$ cat src/rtl/keypad_matrix_scan_if.sv
// Keypad scanner signal bundle: column sense in, row drive and debounced key code out.
interface keypad_matrix_scan_if;
  logic [3:0]  col_in;
  logic [3:0]  row_out;
  logic [15:0] onehot;
  logic        key_press;
  logic        key_release;

  modport master (output col_in, input row_out, onehot, key_press, key_release);
  modport slave  (input col_in, output row_out, onehot, key_press, key_release);
endinterface

$ cat src/rtl/keypad_matrix_scan.sv
// 4x4 active-low keypad scanner: row sequencing, per-frame multi-key rejection,
// frame-count debounce and one-cycle press/release pulses.
module keypad_matrix_scan #(
  parameter int SCAN_DIV        = 50000,
  parameter int DEBOUNCE_FRAMES = 4
) (
  input  logic               clk,
  input  logic               rst_n,
  keypad_matrix_scan_if.slave kp
);
  localparam int DIV_W = $clog2(SCAN_DIV);
  localparam int STB_W = $clog2(DEBOUNCE_FRAMES + 1);
  localparam logic [DIV_W-1:0] DIV_LAST = DIV_W'(SCAN_DIV - 1);
  localparam logic [STB_W-1:0] STB_MAX  = STB_W'(DEBOUNCE_FRAMES);

  logic [DIV_W-1:0] div_cnt;
  logic [1:0]       row;
  logic [1:0]       row_next;
  logic [11:0]      frame;
  logic [15:0]      frame_full;
  logic [15:0]      frame_val;
  logic [15:0]      cand;
  logic [15:0]      cand_next;
  logic [15:0]      onehot_q;
  logic [STB_W-1:0] stable;
  logic [STB_W-1:0] stable_next;
  logic             slot_end;

  // Row 3 is never stored: its columns are merged straight into the completed frame.
  always_comb begin
    slot_end   = (div_cnt == DIV_LAST);
    row_next   = row + 2'd1;
    frame_full = {~kp.col_in, frame};
    frame_val  = ($countones(frame_full) == 1) ? frame_full : 16'h0000;
    if (frame_val != cand) begin
      cand_next   = frame_val;
      stable_next = STB_W'(1);
    end else begin
      cand_next   = cand;
      stable_next = (stable == STB_MAX) ? stable : stable + STB_W'(1);
    end
  end

  always_ff @(posedge clk) begin
    if (!rst_n) begin
      div_cnt        <= '0;
      row            <= 2'd0;
      frame          <= '0;
      cand           <= '0;
      stable         <= '0;
      onehot_q       <= '0;
      kp.row_out     <= 4'b1110;
      kp.onehot      <= '0;
      kp.key_press   <= 1'b0;
      kp.key_release <= 1'b0;
    end else begin
      // Pulses trail the onehot update by one cycle.
      kp.key_press   <= (kp.onehot != onehot_q) && (kp.onehot != 16'h0000);
      kp.key_release <= (kp.onehot != onehot_q) && (kp.onehot == 16'h0000);
      onehot_q       <= kp.onehot;

      if (slot_end) begin
        div_cnt    <= '0;
        row        <= row_next;
        kp.row_out <= ~(4'b0001 << row_next);
        case (row)
          2'd0: frame[3:0]  <= ~kp.col_in;
          2'd1: frame[7:4]  <= ~kp.col_in;
          2'd2: frame[11:8] <= ~kp.col_in;
          default: begin
            frame  <= '0;
            cand   <= cand_next;
            stable <= stable_next;
            if (stable_next == STB_MAX && cand_next != kp.onehot)
              kp.onehot <= cand_next;
          end
        endcase
      end else begin
        div_cnt <= div_cnt + DIV_W'(1);
      end
    end
  end
endmodule
$ cat src/flat_wrapper.sv
// flat-port wrapper written by rule: the top's interface ports become plain ports
module keypad_matrix_scan_flat 
#(
  parameter int SCAN_DIV        = 50000,
  parameter int DEBOUNCE_FRAMES = 4
)
  (clk, rst_n, kp_col_in, kp_row_out, kp_onehot, kp_key_press, kp_key_release);
  keypad_matrix_scan_if kp_i ();
  input  logic clk;
  input  logic rst_n;
  input wire logic [$bits(kp_i.col_in)-1:0] kp_col_in;
  output wire logic [$bits(kp_i.row_out)-1:0] kp_row_out;
  output wire logic [$bits(kp_i.onehot)-1:0] kp_onehot;
  output wire logic [$bits(kp_i.key_press)-1:0] kp_key_press;
  output wire logic [$bits(kp_i.key_release)-1:0] kp_key_release;
  assign kp_i.col_in = kp_col_in;
  assign kp_row_out = kp_i.row_out;
  assign kp_onehot = kp_i.onehot;
  assign kp_key_press = kp_i.key_press;
  assign kp_key_release = kp_i.key_release;
  keypad_matrix_scan #(.SCAN_DIV(SCAN_DIV), .DEBOUNCE_FRAMES(DEBOUNCE_FRAMES)) u_core (.clk(clk), .rst_n(rst_n), .kp(kp_i));
endmodule
$ cat config.mk
export PLATFORM = asap7
export DESIGN_NAME = keypad_matrix_scan_flat
export DESIGN_NICKNAME = d
export VERILOG_FILES = /design/src/rtl/keypad_matrix_scan_if.sv /design/src/rtl/keypad_matrix_scan.sv /design/src/flat_wrapper.sv
export SDC_FILE = /design/constraint.sdc
export NUM_CORES = 1
export LEC_CHECK = 0
export BUFFER_PORTS_ARGS = -buffer_cell BUFx4_ASAP7_75t_R
export CORE_ASPECT_RATIO = 1.5
export CORE_MARGIN = 1
export CORE_UTILIZATION = 35
export CORNER = TC
export CTS_CLUSTER_DIAMETER = 15
export DETAILED_ROUTE_END_ITERATION = 12
export SKIP_CTS_REPAIR_TIMING = 1
export SYNTH_ARGS = -nofsm -noshare
export SYNTH_HDL_FRONTEND = slang
export SYNTH_SLANG_ARGS = --single-unit
$ cat constraint.sdc
# times in ps, capacitances in fF
create_clock -name clk -period 1300 [get_ports clk]
set_input_delay 65 -clock clk [delete_from_list [all_inputs] [get_ports clk]]
set_output_delay 65 -clock clk [all_outputs]
set_load 0.5 [all_outputs]
Yosys cells after proc, flatten, opt, wreduce, memory -nomap -nowiden
Index checks and enable logic that the tools add are counted.
Word-level totals
  register bits: 87
  latch bits: 0
  memory bits (writable): 0
  memory bits (read-only): 0
  bits of input ports: 6
  output and inout bits: 22
  word-level logic and storage cells: 70
  memories: 0
Cells by class
  add/sub/neg operators: 18
  multiply operators: 0
  divide/modulo/power cells: 0
  $lt $le $gt $ge: 0
  equality and inequality tests: 9
  shifts and indexed selects: 1
  mux-type cells: 7
  bitwise gates (word level): 7
  reduce and logical (&&, ||, !) cells: 16
Operator list (number)
  $add A32 B32 Y32: 7
  $ne A16 B16 Y1: 3
  $eq A32 B2 Y1 const B: 1
  $mux W16: 2
  $pmux W4 S2: 3
  $add A1 B1 Y2: 8
  $add A16 B1 Y16 const B: 1
  $eq A16 B16 Y1 const B: 1
  $logic_not A16 Y1: 1
  $reduce_bool A16 Y1: 1
  $not A4 Y4: 2
  $reduce_and A2 Y1: 4
  $reduce_or A2 Y1: 4
  $eq A3 B3 Y1 const B: 2
  $mux W3: 2
  $not A1 Y1: 5
  $shl A1 B2 Y4 const A: 1
  $add A3 B1 Y3 const B: 1
  $logic_and A1 B1 Y1: 3
  $reduce_and A3 Y1: 1
  $reduce_or A3 Y1: 1
  $add A2 B1 Y2 const B: 1
  $eq A2 B1 Y1 const B: 1
  $eq A2 B2 Y1 const B: 1
  $logic_not A2 Y1: 1

Longest topological paths before layout
Gate-level depths: netlist of run 1.
  depth after elaboration: 12
  mapped depth: 14
  gate-level depth less buffers: 10

Least setup slack after synthesis of run 1
OpenSTA, ideal clock, no wires.
  path type: register to register
  start point: register u_core.frame[10]
  end point: register, netlist name u_core.kp.onehot[10]
  library setup time: 17.2 ps
  arrival: 477.7 ps
  data required time: 1282.8 ps
  path slack: 805.1 ps
  cell stages (with the launch flop): 15
  path buffers: 4
  clock period less this slack: 494.9 ps
  cells stage by stage: DFFHQNx1 > XNOR2x1 > XNOR2x1 > XNOR2x1 > BUFx6f > AOI21x1 > OA211x2 > BUFx4f > AND5x1 > OR4x1 > AND4x1 > BUFx4f > BUFx3 > OA31x2 > AO21x2
On the way
  word-level cells in the longest chain between the ends: 11
  elaborated cells on any way between the ends: 13
  classes of those cells: add/sub: 4; eq/ne: 4; mux: 3; reduce/logical: 2
Ends and longest elaborated chain
  start: declaration: RTL line keypad_matrix_scan.sv:19  | logic [11:0] frame;
  start signal: assignment: RTL line keypad_matrix_scan.sv:69  | 2'd2: frame[11:8] <= ~kp.col_in;
  $add A1 B1 Y2 (not written as such): RTL line keypad_matrix_scan.sv:34  | frame_val = ($countones(frame_full) == 1) ? frame_full : 16'h0000;
  $add A32 B32 Y32 (not written as such) (3 in series): RTL line keypad_matrix_scan.sv:34
  $eq A32 B2 Y1: RTL line keypad_matrix_scan.sv:34
  $mux W16 *: RTL line keypad_matrix_scan.sv:34
  $ne A16 B16 Y1: RTL line keypad_matrix_scan.sv:35  | if (frame_val != cand) begin
  $mux W16 / $mux W3 (equally long branches): RTL line keypad_matrix_scan.sv:35
  $ne A16 B16 Y1 / $eq A3 B3 Y1 (equally long branches): RTL line keypad_matrix_scan.sv:74  | if (stable_next == STB_MAX && cand_next != kp.onehot)
  $logic_and A1 B1 Y1: RTL line keypad_matrix_scan.sv:74
  $reduce_and A3 Y1 (no line)
Every way passes the cells marked *; elsewhere a longest branch is shown, timed or not.
A chain may end at the register's enable or synchronous reset.

Worst setup path after layout of run 1
  start point: register u_core.frame[10]
  end point: register, netlist name u_core.kp.onehot[10]
On the way
  word-level cells in the longest chain between the ends: 11
  elaborated cells on any way between the ends: 13
  classes of those cells: add/sub: 4; eq/ne: 4; mux: 3; reduce/logical: 2
Ends and longest elaborated chain (RTL line)
  $add A1 B1 Y2 (not written as such): keypad_matrix_scan.sv:34
  $add A32 B32 Y32 (not written as such) (3 in series): keypad_matrix_scan.sv:34
  $eq A32 B2 Y1: keypad_matrix_scan.sv:34
  $mux W16 *: keypad_matrix_scan.sv:34
  $ne A16 B16 Y1: keypad_matrix_scan.sv:35
  $mux W16 / $mux W3 (equally long branches): keypad_matrix_scan.sv:35
  $ne A16 B16 Y1 / $eq A3 B3 Y1 (equally long branches): keypad_matrix_scan.sv:74
  $logic_and A1 B1 Y1: keypad_matrix_scan.sv:74
  $reduce_and A3 Y1 (no line)
Marks and branches as above.

==> results of run 1 <==
[per-layer routing]
| metal | vias to the layer above | global-route usage [%] | share of wire [%] |
|---|---|---|---|
| M7 | - | 0 | 0 |
| M6 | 0 | 0 | 0 |
| M5 | 0 | 1.91 | 2.3 |
| M4 | 34 | 1.47 | 4.4 |
| M3 | 168 | 15.2 | 57 |
| M2 | 2771 | 13.0 | 36 |
| M1 | 1942 | - | - |
[placed cells by master, fill, tap and decap left out, drive strengths merged]
cell,count
AND2,35
AO32,4
OR3,21
XNOR2,27
OR5,2
AOI22,1
AND3,39
BUF,41
NOR3,4
AOI211,1
AOI221,3
AO22,7
NAND2,40
AND5,6
NAND3,2
OA211,33
AO221,3
DFFHQN,87
AND4,5
XOR2,22
AOI21,3
OAI22,9
NOR2,12
INV,60
AO211,1
OR4,19
OAI21,3
OR2,7
OA31,16
AO21,28
OA21,26
OA222,1
[flip-flops by register name (all words and copies together) (netlist names)]
register,flops
u_core.kp.onehot,16
u_core.stable,3
u_core.div_cnt,16
u_core.onehot_q,16
u_core.row,2
u_core.kp.key_press,1
u_core.frame,12
u_core.kp.key_release,1
u_core.cand,16
u_core.kp.row_out,4
[kinds of logic after synthesis]
group | share of synthesized area (%)
compound gates | 23.6
simple gates | 23.9
xor+xnor | 10.8
buf+inv | 7.95
flops | 33.7
[power by group through the flow]
stage / sequential, W / combinational, W / clock, W
after floorplan: 0.0000826 / 0.0000171 / 0
after global placement: 0.0000826 / 0.0000148 / 0
after detailed placement: 0.0000826 / 0.0000150 / 0
after CTS: 0.0000792 / 0.0000150 / 0.0000549
after global routing: 0.0000791 / 0.0000157 / 0.0000570
final: 0.0000792 / 0.0000151 / 0.0000542
[worst min-delay path by stage]
stage / endpoint / slack, ps / from / cells after the start
floorplan: u_core.kp.row_out[2] / 63 / u_core.kp.row_out[2] / 2
global placement: u_core.div_cnt[3] / 65 / u_core.div_cnt[3] / 2
detailed placement: u_core.kp.row_out[2] / 65 / u_core.kp.row_out[2] / 2
CTS: u_core.frame[1] / 33 / kp_col_in[1] / 3
global route: u_core.frame[1] / 31 / kp_col_in[1] / 3
finish: u_core.frame[0] / 36 / kp_col_in[0] / 3
[final cells by class]
class / instances / area (µm²)
multi-input cells: 380 / 43.9
flip-flops and latches: 87 / 25.4
clock inverters: 3 / 0.248
fillers: 1002 / 132
clock buffers: 13 / 1.75
inverters: 57 / 2.49
repair buffers: 28 / 2.84
well taps: 132 / 3.85
[through the flow]
stage,hold slack (ps),setup WS (ps),std cells,cell area [µm²]
detailed placement,65.4,615,684,78.4
floorplan,63.3,805,560,75.2
CTS,32.6,614,700,80.4
finish,35.5,603,700,80.4
global placement,65.4,627,684,78.4
global route,31.1,587,700,80.4
[cells in the mapped netlist (all sizes together) (2+ instances only)]
master / number / area share (%)
DFFHQN: 87 / 34
INV: 57 / 3.3
NAND2: 40 / 4.7
AND3: 39 / 4.6
BUF: 36 / 4.6
AND2: 35 / 4.1
OA211: 33 / 5.1
AO21: 28 / 3.5
XNOR2: 27 / 6.1
OA21: 26 / 3.5
XOR2: 22 / 4.7
OR3: 21 / 2.4
OR4: 19 / 2.6
OA31: 16 / 4.7
NOR2: 12 / 1.4
OAI22: 9 / 1.7
AO22: 7 / 1.2
OR2: 7 / 0.81
AND5: 6 / 0.93
AND4: 5 / 0.68
AO32: 4 / 0.62
NOR3: 4 / 1.0
AO221: 3 / 0.58
AOI21: 3 / 0.47
AOI221: 3 / 0.81
OAI21: 3 / 0.47
NAND3: 2 / 0.43
OR5: 2 / 0.31
[tightest hold or removal path, stage by stage]
cell                 delay (ps)
BUFx4_ASAP7_75t_R            24
OAI22x1_ASAP7_75t_R          10
AND2x2_ASAP7_75t_R           19
==> flow_summary.ini, run 1 <==
[run_status]
run_status = finished clean

[worst_setup_path]
worst_path_max_delay_cell = AND4x1_ASAP7_75t_R
crit_arrival_ps = 759
cp_bufs_invs = 0
crit_required_ps = 1362
crit_end = u_core.kp.onehot[10]
worstReg2RegEnd = u_core.kp.onehot[10]
crit_start = u_core.frame[10]
cell_count_along_the_critical_path = 10
path_type_of_the_worst_setup_path = register to register
crit_path_cell_trace = XNOR2x1 > XNOR2x1 > XNOR2x1 > AOI21x1 > OA211x2 > AND5x1 > OR4x1 > AND4x1 > NOR3x2 > AO21x2
path_common_cell = XNOR2x1_ASAP7_75t_R
timing.critical_path.slowest_cell_delay_ps = 113
worst-r2r-cell-count = 10
critical_path.max_fanout = 22
ff_to_ff_setup_slack_ps = 603
path_delay_family = simple AND/OR/NAND/NOR gates
critical_path.endpoint_type = register
reg2reg_from = u_core.frame[10]
worst_setup_path_start_kind = register

[clock_tree]
cts_inserted_buffers = 9
cts_tree = done
source_to_sink_clock_delay_at_the_later_pin_of_the_worst_skew_pair_ps = 67
cts_root_buffer = BUFx4_ASAP7_75t_R
buffer_depth_of_the_longest_clock_path = 2
clkSlewWorstSetupHoldPaths_ps = 27
clock_sink_count = 87
h-tree-depth = 3

[synth]
synth-warning-count = 1
yosysSeqAreaShare_pct = 33.7
syn_nets = 566
syn_inst = 560
synthesis.area_per_instance_um2 = 0.134
synth-seq-cells = 87
ys.flop_type = DFFHQNx1_ASAP7_75t_R
asyncSetResetFlopFracSynth_pct = 0
synth_cell_types = 41
syn-cell-area_um2 = 75.2

[grt]
pin_count_of_the_biggest_net_entering_global_routing = 74
number_of_global_route_vias_before_repair = 4671
gr-usage-all-layers_pct = 6.59
wire_length_of_the_first_global_routing_pass_um = 2330
global_route_congestion_overflow_total = 0

[floorplanning]
dieWidth_um = 14.0
chipHeight_um = 20.0
coreArea_um2 = 213
die_area_um2 = 279
initial_utilization_pct = 35.4
design.portCount = 28
std_cell_rows = 66

[sta]
clock_skew_ps = 4.65
timing.final.crit_share_pct = 53.6
hold_viol_final = 0
post-route-min-period_ps = 697
tightestPinTransition_ps = 212
finalSetupViolations = 0
rsz0062_at_grt = no
clock.fmax_ghz = 1.43
fin_setup_tns_ps = 0
timing_max_transition_violations_final = 0
slew_headroom_pct = 33.6

[route]
final_antenna_violating_net_count = 0
routed_via_density = 7.02
overall_routed_net_length_um = 1500
wl_per_cell_um = 2.14
m3RoutedLength_um = 851
routed-wl-m4_um = 66
drt_first_pass_iters = 4
dr_total_vias = 4915
drt-m2-wl_um = 542
detailedRoute.firstIterationViolations = 135
drc = 0

[power_and_ir_drop]
share_of_power_burned_in_combinational_logic_pct = 10.2
clock_power_share_pct = 36.5
max-vdd-ir-drop_uv = 501
total_power_w = 0.000148
power_per_cell_area_nw_per_um2 = 1850
power_switching_share_pct = 25.8
p_switching_w = 0.0000384
power.leakage_nw = 80.7
pwr-share-seq_pct = 53.3
internal_portion_of_total_power_w = 0.000110

[run]
cap_viol_max_count = 0

[finish]
num-nets-final = 569
post_route_cells_drive_above_1_share_pct = 36.6
areaGrowthSynthToFinish_pct = 6.92
diodes = 0
postLayoutCoreUtil_pct = 37.8

[placed_design]
gpl.final_weighted_congestion = 0.579
portBuffers = 27
detailedPlacementHpwl_um = 1150

[min_path]
worst_hold_path_type = input pin to register
Note: power is estimated with default switching activity, not from simulation.
==> run 2: changes to the inputs <==
Settings changed: ABC_AREA from default to 1.
Clock period 1300 ps to 670 ps, I/O delays scaled along.
==> run 2 against run 1 <==
Cell area grew 5.9%. Hold slack lost 22 ps. Power grew 95%. Clock skew grew 1.1 ps. Utilization grew 0.94 points. Flip-flop and latch count is the same. Clock-buffer cell count shrank 2. Cell count grew 8.3%. Synthesized cell count grew 7.9%. Critical path depth grew 8. Setup slack lost 530 ps. Combinational power grew 93%. Critical path type unchanged. Critical endpoint is now u_core.kp.onehot[14].
==> flow_summary.ini, run 2 <==
[floorplanning]
die_area_um2 = 289
initial_utilization_pct = 35.7
chipHeight_um = 20.3
dieWidth_um = 14.2
design.portCount = 28
std_cell_rows = 67
coreArea_um2 = 220

[finish]
final.fill_count = 1048
post_route_cells_drive_above_1_share_pct = 28.5
layout.cells.most_common_list = 87 x NOR2x1_ASAP7_75t_R, 87 x DFFHQNx1_ASAP7_75t_R, 86 x INVx1_ASAP7_75t_R
final_area_um2 = 85.2
diodes = 0
num-nets-final = 626
areaGrowthSynthToFinish_pct = 8.49

[synth]
synth-seq-cells = 87
netlist_top_cells_area = DFFHQNx1_ASAP7_75t_R 32%, NOR2x1_ASAP7_75t_R 9.7%, XOR2x2_ASAP7_75t_R 8.8%, NAND2x1_ASAP7_75t_R 5.1%, OAI21x1_ASAP7_75t_R 4.9%
synthesis.area_per_instance_um2 = 0.130
synth.largest_area_cell = DFFHQNx1_ASAP7_75t_R
yosysTopAreaCellShare_pct = 32.3
asyncSetResetFlopFracSynth_pct = 0
syn-cell-area_um2 = 78.5
synth_cell_types = 38
synth-warning-count = 1
top_cells_by_instance_count_after_synthesis = 87 x DFFHQNx1_ASAP7_75t_R, 87 x NOR2x1_ASAP7_75t_R, 86 x INVx1_ASAP7_75t_R
syn_nets = 610
syn_inst = 604
yosysSeqAreaShare_pct = 32.3
ys.flop_type = DFFHQNx1_ASAP7_75t_R

[route]
detailedRoute.firstIterationViolations = 74
wl_per_cell_um = 1.91
dr_total_vias = 4804
routed_via_density = 6.34
final_antenna_violating_net_count = 0
overall_routed_net_length_um = 1440
drt_first_pass_iters = 2
drc = 0

[placed_design]
dpl_worst_slack_ps = 85.2
portBuffers = 27
post_dp_cell_area_um2 = 83.0
gpl.final_weighted_congestion = 0.545
detailedPlacementHpwl_um = 1150

[grt]
gr-usage-all-layers_pct = 6.43
wire_length_of_the_first_global_routing_pass_um = 2290
number_of_global_route_vias_before_repair = 4592
global_route_congestion_overflow_total = 0
pin_count_of_the_biggest_net_entering_global_routing = 38

[sta]
clock_skew_ps = 5.76
post-route-min-period_ps = 597
slew_headroom_pct = 59.9
hold_viol_final = 0
timing_max_transition_violations_final = 0
rsz0062_at_grt = no
clock.fmax_ghz = 1.68
whs_ps = 13.1
tightestPinTransition_ps = 128
finalSetupViolations = 0
final_critical_path_setup_slack_ps = 73.0
fin_setup_tns_ps = 0
timing.final.crit_share_pct = 89.1

[power_and_ir_drop]
p_switching_w = 0.0000784
power_switching_share_pct = 27.1
power_per_cell_area_nw_per_um2 = 3400
max-vdd-ir-drop_uv = 1120
internal_portion_of_total_power_w = 0.000211
pwr-share-seq_pct = 52.9
clock_power_share_pct = 37.0
power.leakage_nw = 82.4
share_of_power_burned_in_combinational_logic_pct = 10.0

[worst_setup_path]
crit_path_cell_trace = XOR2x2 > NAND2x1 > NAND2x1 > NOR2x1 > NAND2x1 > NOR2x1 > OAI21x1 > BUFx6f > NOR2x1 > XOR2x2 > NOR2x1 > NAND2x1 > NOR2x1 > NAND3x1 > NAND3x2 > BUFx6f > AND2x2 > NOR2x1
worst_setup_path_start_kind = register
path_common_cell = NOR2x1_ASAP7_75t_R
path_type_of_the_worst_setup_path = register to register
crit_arrival_ps = 651
timing.critical_path.slowest_cell_delay_ps = 87
crit_required_ps = 724
worst_path_max_delay_cell = DFFHQNx1_ASAP7_75t_R
critical_path.endpoint_type = register
critical_path.max_fanout = 26

[clock_tree]
cts_inserted_buffers = 9
buffer_depth_of_the_longest_clock_path = 2
h-tree-depth = 3
cts_root_buffer = BUFx4_ASAP7_75t_R
cts_tree = done
source_to_sink_clock_delay_at_the_later_pin_of_the_worst_skew_pair_ps = 68
clock_sink_count = 87
clkSlewWorstSetupHoldPaths_ps = 31

[run]
cap_viol_max_count = 0

[run_status]
run_status = finished clean

[min_path]
worst_hold_path_type = input pin to register
## run 2: cell count changes in the layout (fill, tap and decap cells not counted), moves of 15 or more
| cell | previous run | this run |
|---|---|---|
| NOR2x2_ASAP7_75t_R | 0 | 25 |
| AND2x2_ASAP7_75t_R | 35 | 17 |
| XNOR2x1_ASAP7_75t_R | 17 | 2 |
| AO32x1_ASAP7_75t_R | 4 | 23 |
| NOR2x1_ASAP7_75t_R | 12 | 87 |
| INVx1_ASAP7_75t_R | 57 | 86 |
| OA211x2_ASAP7_75t_R | 33 | 0 |
| XOR2x2_ASAP7_75t_R | 22 | 43 |
| OR4x1_ASAP7_75t_R | 18 | 1 |
| OA31x2_ASAP7_75t_R | 16 | 0 |
| OAI21x1_ASAP7_75t_R | 3 | 33 |
| OR3x1_ASAP7_75t_R | 21 | 3 |
| AND3x1_ASAP7_75t_R | 38 | 22 |
## run 2: power groups by stage
stage                     combinational (W)  sequential, W  clock (W)
after floorplan                   0.0000254       0.000160          0
after global placement            0.0000289       0.000160          0
after detailed placement          0.0000291       0.000160          0
after CTS                         0.0000292       0.000153   0.000109
after global routing              0.0000304       0.000153   0.000113
final                             0.0000291       0.000153   0.000107
## run 2: area by class of cell
type                            count  area (µm²)  share of cell area, %
Clock inverter                      4       0.612                  0.719
Tap cell                          134        3.91                   4.59
Sequential cell                    87        25.4                   29.8
Clock buffer                       11        1.56                   1.83
Timing Repair Buffer               31        3.22                   3.78
Multi-Input combinational cell    404        46.7                   54.8
Inverter                           87        3.82                   4.49
## run 2: per-stage QoR
step | instances | power, W | util [%]
floorplan | 604 | 0.000185 | -
CTS | 758 | 0.000291 | 38.7
finish | 758 | 0.000289 | 38.7
global placement | 743 | 0.000189 | 37.8
detailed placement | 743 | 0.000189 | 37.8
global route | 758 | 0.000297 | 38.7
## run 2: metal layers
metal  vias to the layer above  routed length (µm)  share of wire [%]  global-route usage (%)
M1                        1961                   -                  -                       -
M2                        2672                 538                 37                    12.6
M3                         142                 814                 56                    14.7
M4                          29                  60                4.2                    1.50
M5                           0                  31                2.1                    2.00
M6                           0                   0                  0                       0
M7                           -                   0                  0                       0
## run 2: worst max-delay path, delay by kind of cell, from the launching register on
kind                   cells  cell delay (ps)
AND/OR/NAND/NOR           13              283
XOR/XNOR                   2              102
flip-flops                 1               87
buffers and inverters      2               77
AO/OA/AOI/OAI              1               11
## run 2: final timing paths
kind | startpoint | to | slack (ps) | cells after the start
setup / recovery | u_core.frame[11] | u_core.kp.onehot[14] | 73 | 18
setup reg to reg | u_core.frame[11] | u_core.kp.onehot[14] | 73 | 18
hold / removal | kp_col_in[0] | u_core.cand[12] | 13 | 3
hold reg to reg | u_core.kp.row_out[3] | u_core.kp.row_out[3] | 54 | 1
## run 2: cell families (layout without fill, tap and decap cells)
kind of cell | Yosys count | in the layout | synth area share, %
AOI/OAI and AO/OA | 101 | 101 | 15.2
xor gates and xnor gates | 57 | 57 | 11.7
buffers and inverters | 113 | 133 | 8.23
DFF | 87 | 87 | 32.3
and+or+nand+nor | 246 | 246 | 32.5
==> run 3: changes to the inputs <==
Settings changed: HOLD_SLACK_MARGIN from default to 15.0.
==> run 3 against run 2 <==
Critical path depth unchanged. Maximum frequency increased by 0.37%. Cell area increased by 0.34%. Clock skew decreased by 0.72 ps. Wire length decreased by 0.21%. Sequential power about the same. First-iteration DRC count increased by 1.4%. Highest routed layer unchanged.
==> flow_summary.ini, run 3 (same netlist as run 2, synthesis figures left out) <==
[grt]
number_of_global_route_vias_before_repair = 4592
gr-usage-all-layers_pct = 6.43
pin_count_of_the_biggest_net_entering_global_routing = 38
global_route_congestion_overflow_total = 0
wire_length_of_the_first_global_routing_pass_um = 2290

[placed_design]
post_dp_cell_area_um2 = 83.0
detailedPlacementHpwl_um = 1150
portBuffers = 27
dpl_worst_slack_ps = 85.2
gpl.final_weighted_congestion = 0.545

[clock_tree]
cts_tree = done
clock_sink_count = 87
cts_root_buffer = BUFx4_ASAP7_75t_R
clkSlewWorstSetupHoldPaths_ps = 29
cts_inserted_buffers = 9
source_to_sink_clock_delay_at_the_later_pin_of_the_worst_skew_pair_ps = 68
h-tree-depth = 3
buffer_depth_of_the_longest_clock_path = 2

[sta]
finalSetupViolations = 0
timing_max_transition_violations_final = 0
post-route-min-period_ps = 595
rsz0062_at_grt = no
final_critical_path_setup_slack_ps = 75.2
tightestPinTransition_ps = 128
timing.final.crit_share_pct = 88.8
clock.fmax_ghz = 1.68
whs_ps = 18.9
hold_viol_final = 0
fin_setup_tns_ps = 0
slew_headroom_pct = 60.1
clock_skew_ps = 5.04

[worst_setup_path]
critical_path.endpoint_type = register
critical_path.max_fanout = 26
crit_required_ps = 724
path_type_of_the_worst_setup_path = register to register
crit_arrival_ps = 649
worst-r2r-cell-count = 18
worst_setup_path_start_kind = register

[route]
detailedRoute.firstIterationViolations = 75
top_signal_layer_used = M5
drt_first_pass_iters = 3
wl_per_cell_um = 1.89
overall_routed_net_length_um = 1440
routed_via_density = 6.29
routed-wl-m4_um = 58
m3RoutedLength_um = 814
final_antenna_violating_net_count = 0
drt-m2-wl_um = 537
drc = 0
dr_total_vias = 4794

[power_and_ir_drop]
max-vdd-ir-drop_uv = 1130
power.leakage_nw = 82.7
power_per_cell_area_nw_per_um2 = 3390

[finish]
num-nets-final = 630
areaGrowthSynthToFinish_pct = 8.86
layout.cells.most_common_list = 87 x NOR2x1_ASAP7_75t_R, 87 x DFFHQNx1_ASAP7_75t_R, 86 x INVx1_ASAP7_75t_R
multiInputGateArea_um2 = 46.7
diodes = 0
final_area_um2 = 85.5
final.fill_count = 1048
seq_area_um2 = 25.4
postLayoutCoreUtil_pct = 38.9
post_route_cells_drive_above_1_share_pct = 29.0

[floorplanning]
chipHeight_um = 20.3
initial_utilization_pct = 35.7
std_cell_rows = 67
coreArea_um2 = 220
design.portCount = 28
dieWidth_um = 14.2
die_area_um2 = 289

[min_path]
hold-path-cell-count = 4
worst_hold_path_type = input pin to register

[run_status]
run_status = finished clean

[run]
cap_viol_max_count = 0
[run 3: layer usage]
| layer | up-vias | global-route usage (%) |
|---|---|---|
| M1 | 1969 | - |
| M2 | 2670 | 12.6 |
| M3 | 128 | 14.7 |
| M4 | 27 | 1.50 |
| M5 | 0 | 2.00 |
| M6 | 0 | 0 |
| M7 | - | 0 |
[run 3: power by group]
| group | switching (W) | internal [W] |
|---|---|---|
| combinational | 0.0000201 | 0.00000931 |
| sequential | 0.000000326 | 0.000153 |
| clock | 0.0000583 | 0.0000491 |
[run 3: cell type report]
cell class	count	share of cell area, %
clock inverter	4	0.717
inverter	87	4.47
clock buffer	11	1.83
sequential	87	29.7
timing repair buffer	35	4.11
multi-input combinational	404	54.6
tap	134	4.57
[run 3: metrics by stage]
step / instances / total power (W)
after global routing: 762 / 0.000297
after global placement: 743 / 0.000189
final: 762 / 0.000290
after detailed placement: 743 / 0.000189
after floorplan: 604 / 0.000185
after CTS: 758 / 0.000291
[run 3: worst paths after layout]
path | startpoint | to | slack, ps
worst max register to register | u_core.frame[11] | u_core.kp.onehot[14] | 75
worst max-delay path | u_core.frame[11] | u_core.kp.onehot[14] | 75
worst min register to register | u_core.kp.row_out[3] | u_core.kp.row_out[3] | 54
worst min-delay path | kp_col_in[2] | u_core.kp.onehot[14] | 19
[run 3: worst max-delay path: stages, from the launching register on]
cell and delay (ps):
DFFHQNx1_ASAP7_75t_R 86, XOR2x2_ASAP7_75t_R 58, NAND2x1_ASAP7_75t_R 23, NAND2x1_ASAP7_75t_R 20, NOR2x1_ASAP7_75t_R 13, NAND2x1_ASAP7_75t_R 16
NOR2x1_ASAP7_75t_R 14, OAI21x1_ASAP7_75t_R 11, BUFx6f_ASAP7_75t_R 38, NOR2x1_ASAP7_75t_R 42, XOR2x2_ASAP7_75t_R 43, NOR2x1_ASAP7_75t_R 12
NAND2x1_ASAP7_75t_R 14, NOR2x1_ASAP7_75t_R 20, NAND3x1_ASAP7_75t_R 30, NAND3x2_ASAP7_75t_R 37, BUFx6f_ASAP7_75t_R 40, AND2x2_ASAP7_75t_R 28
NOR2x1_ASAP7_75t_R 12
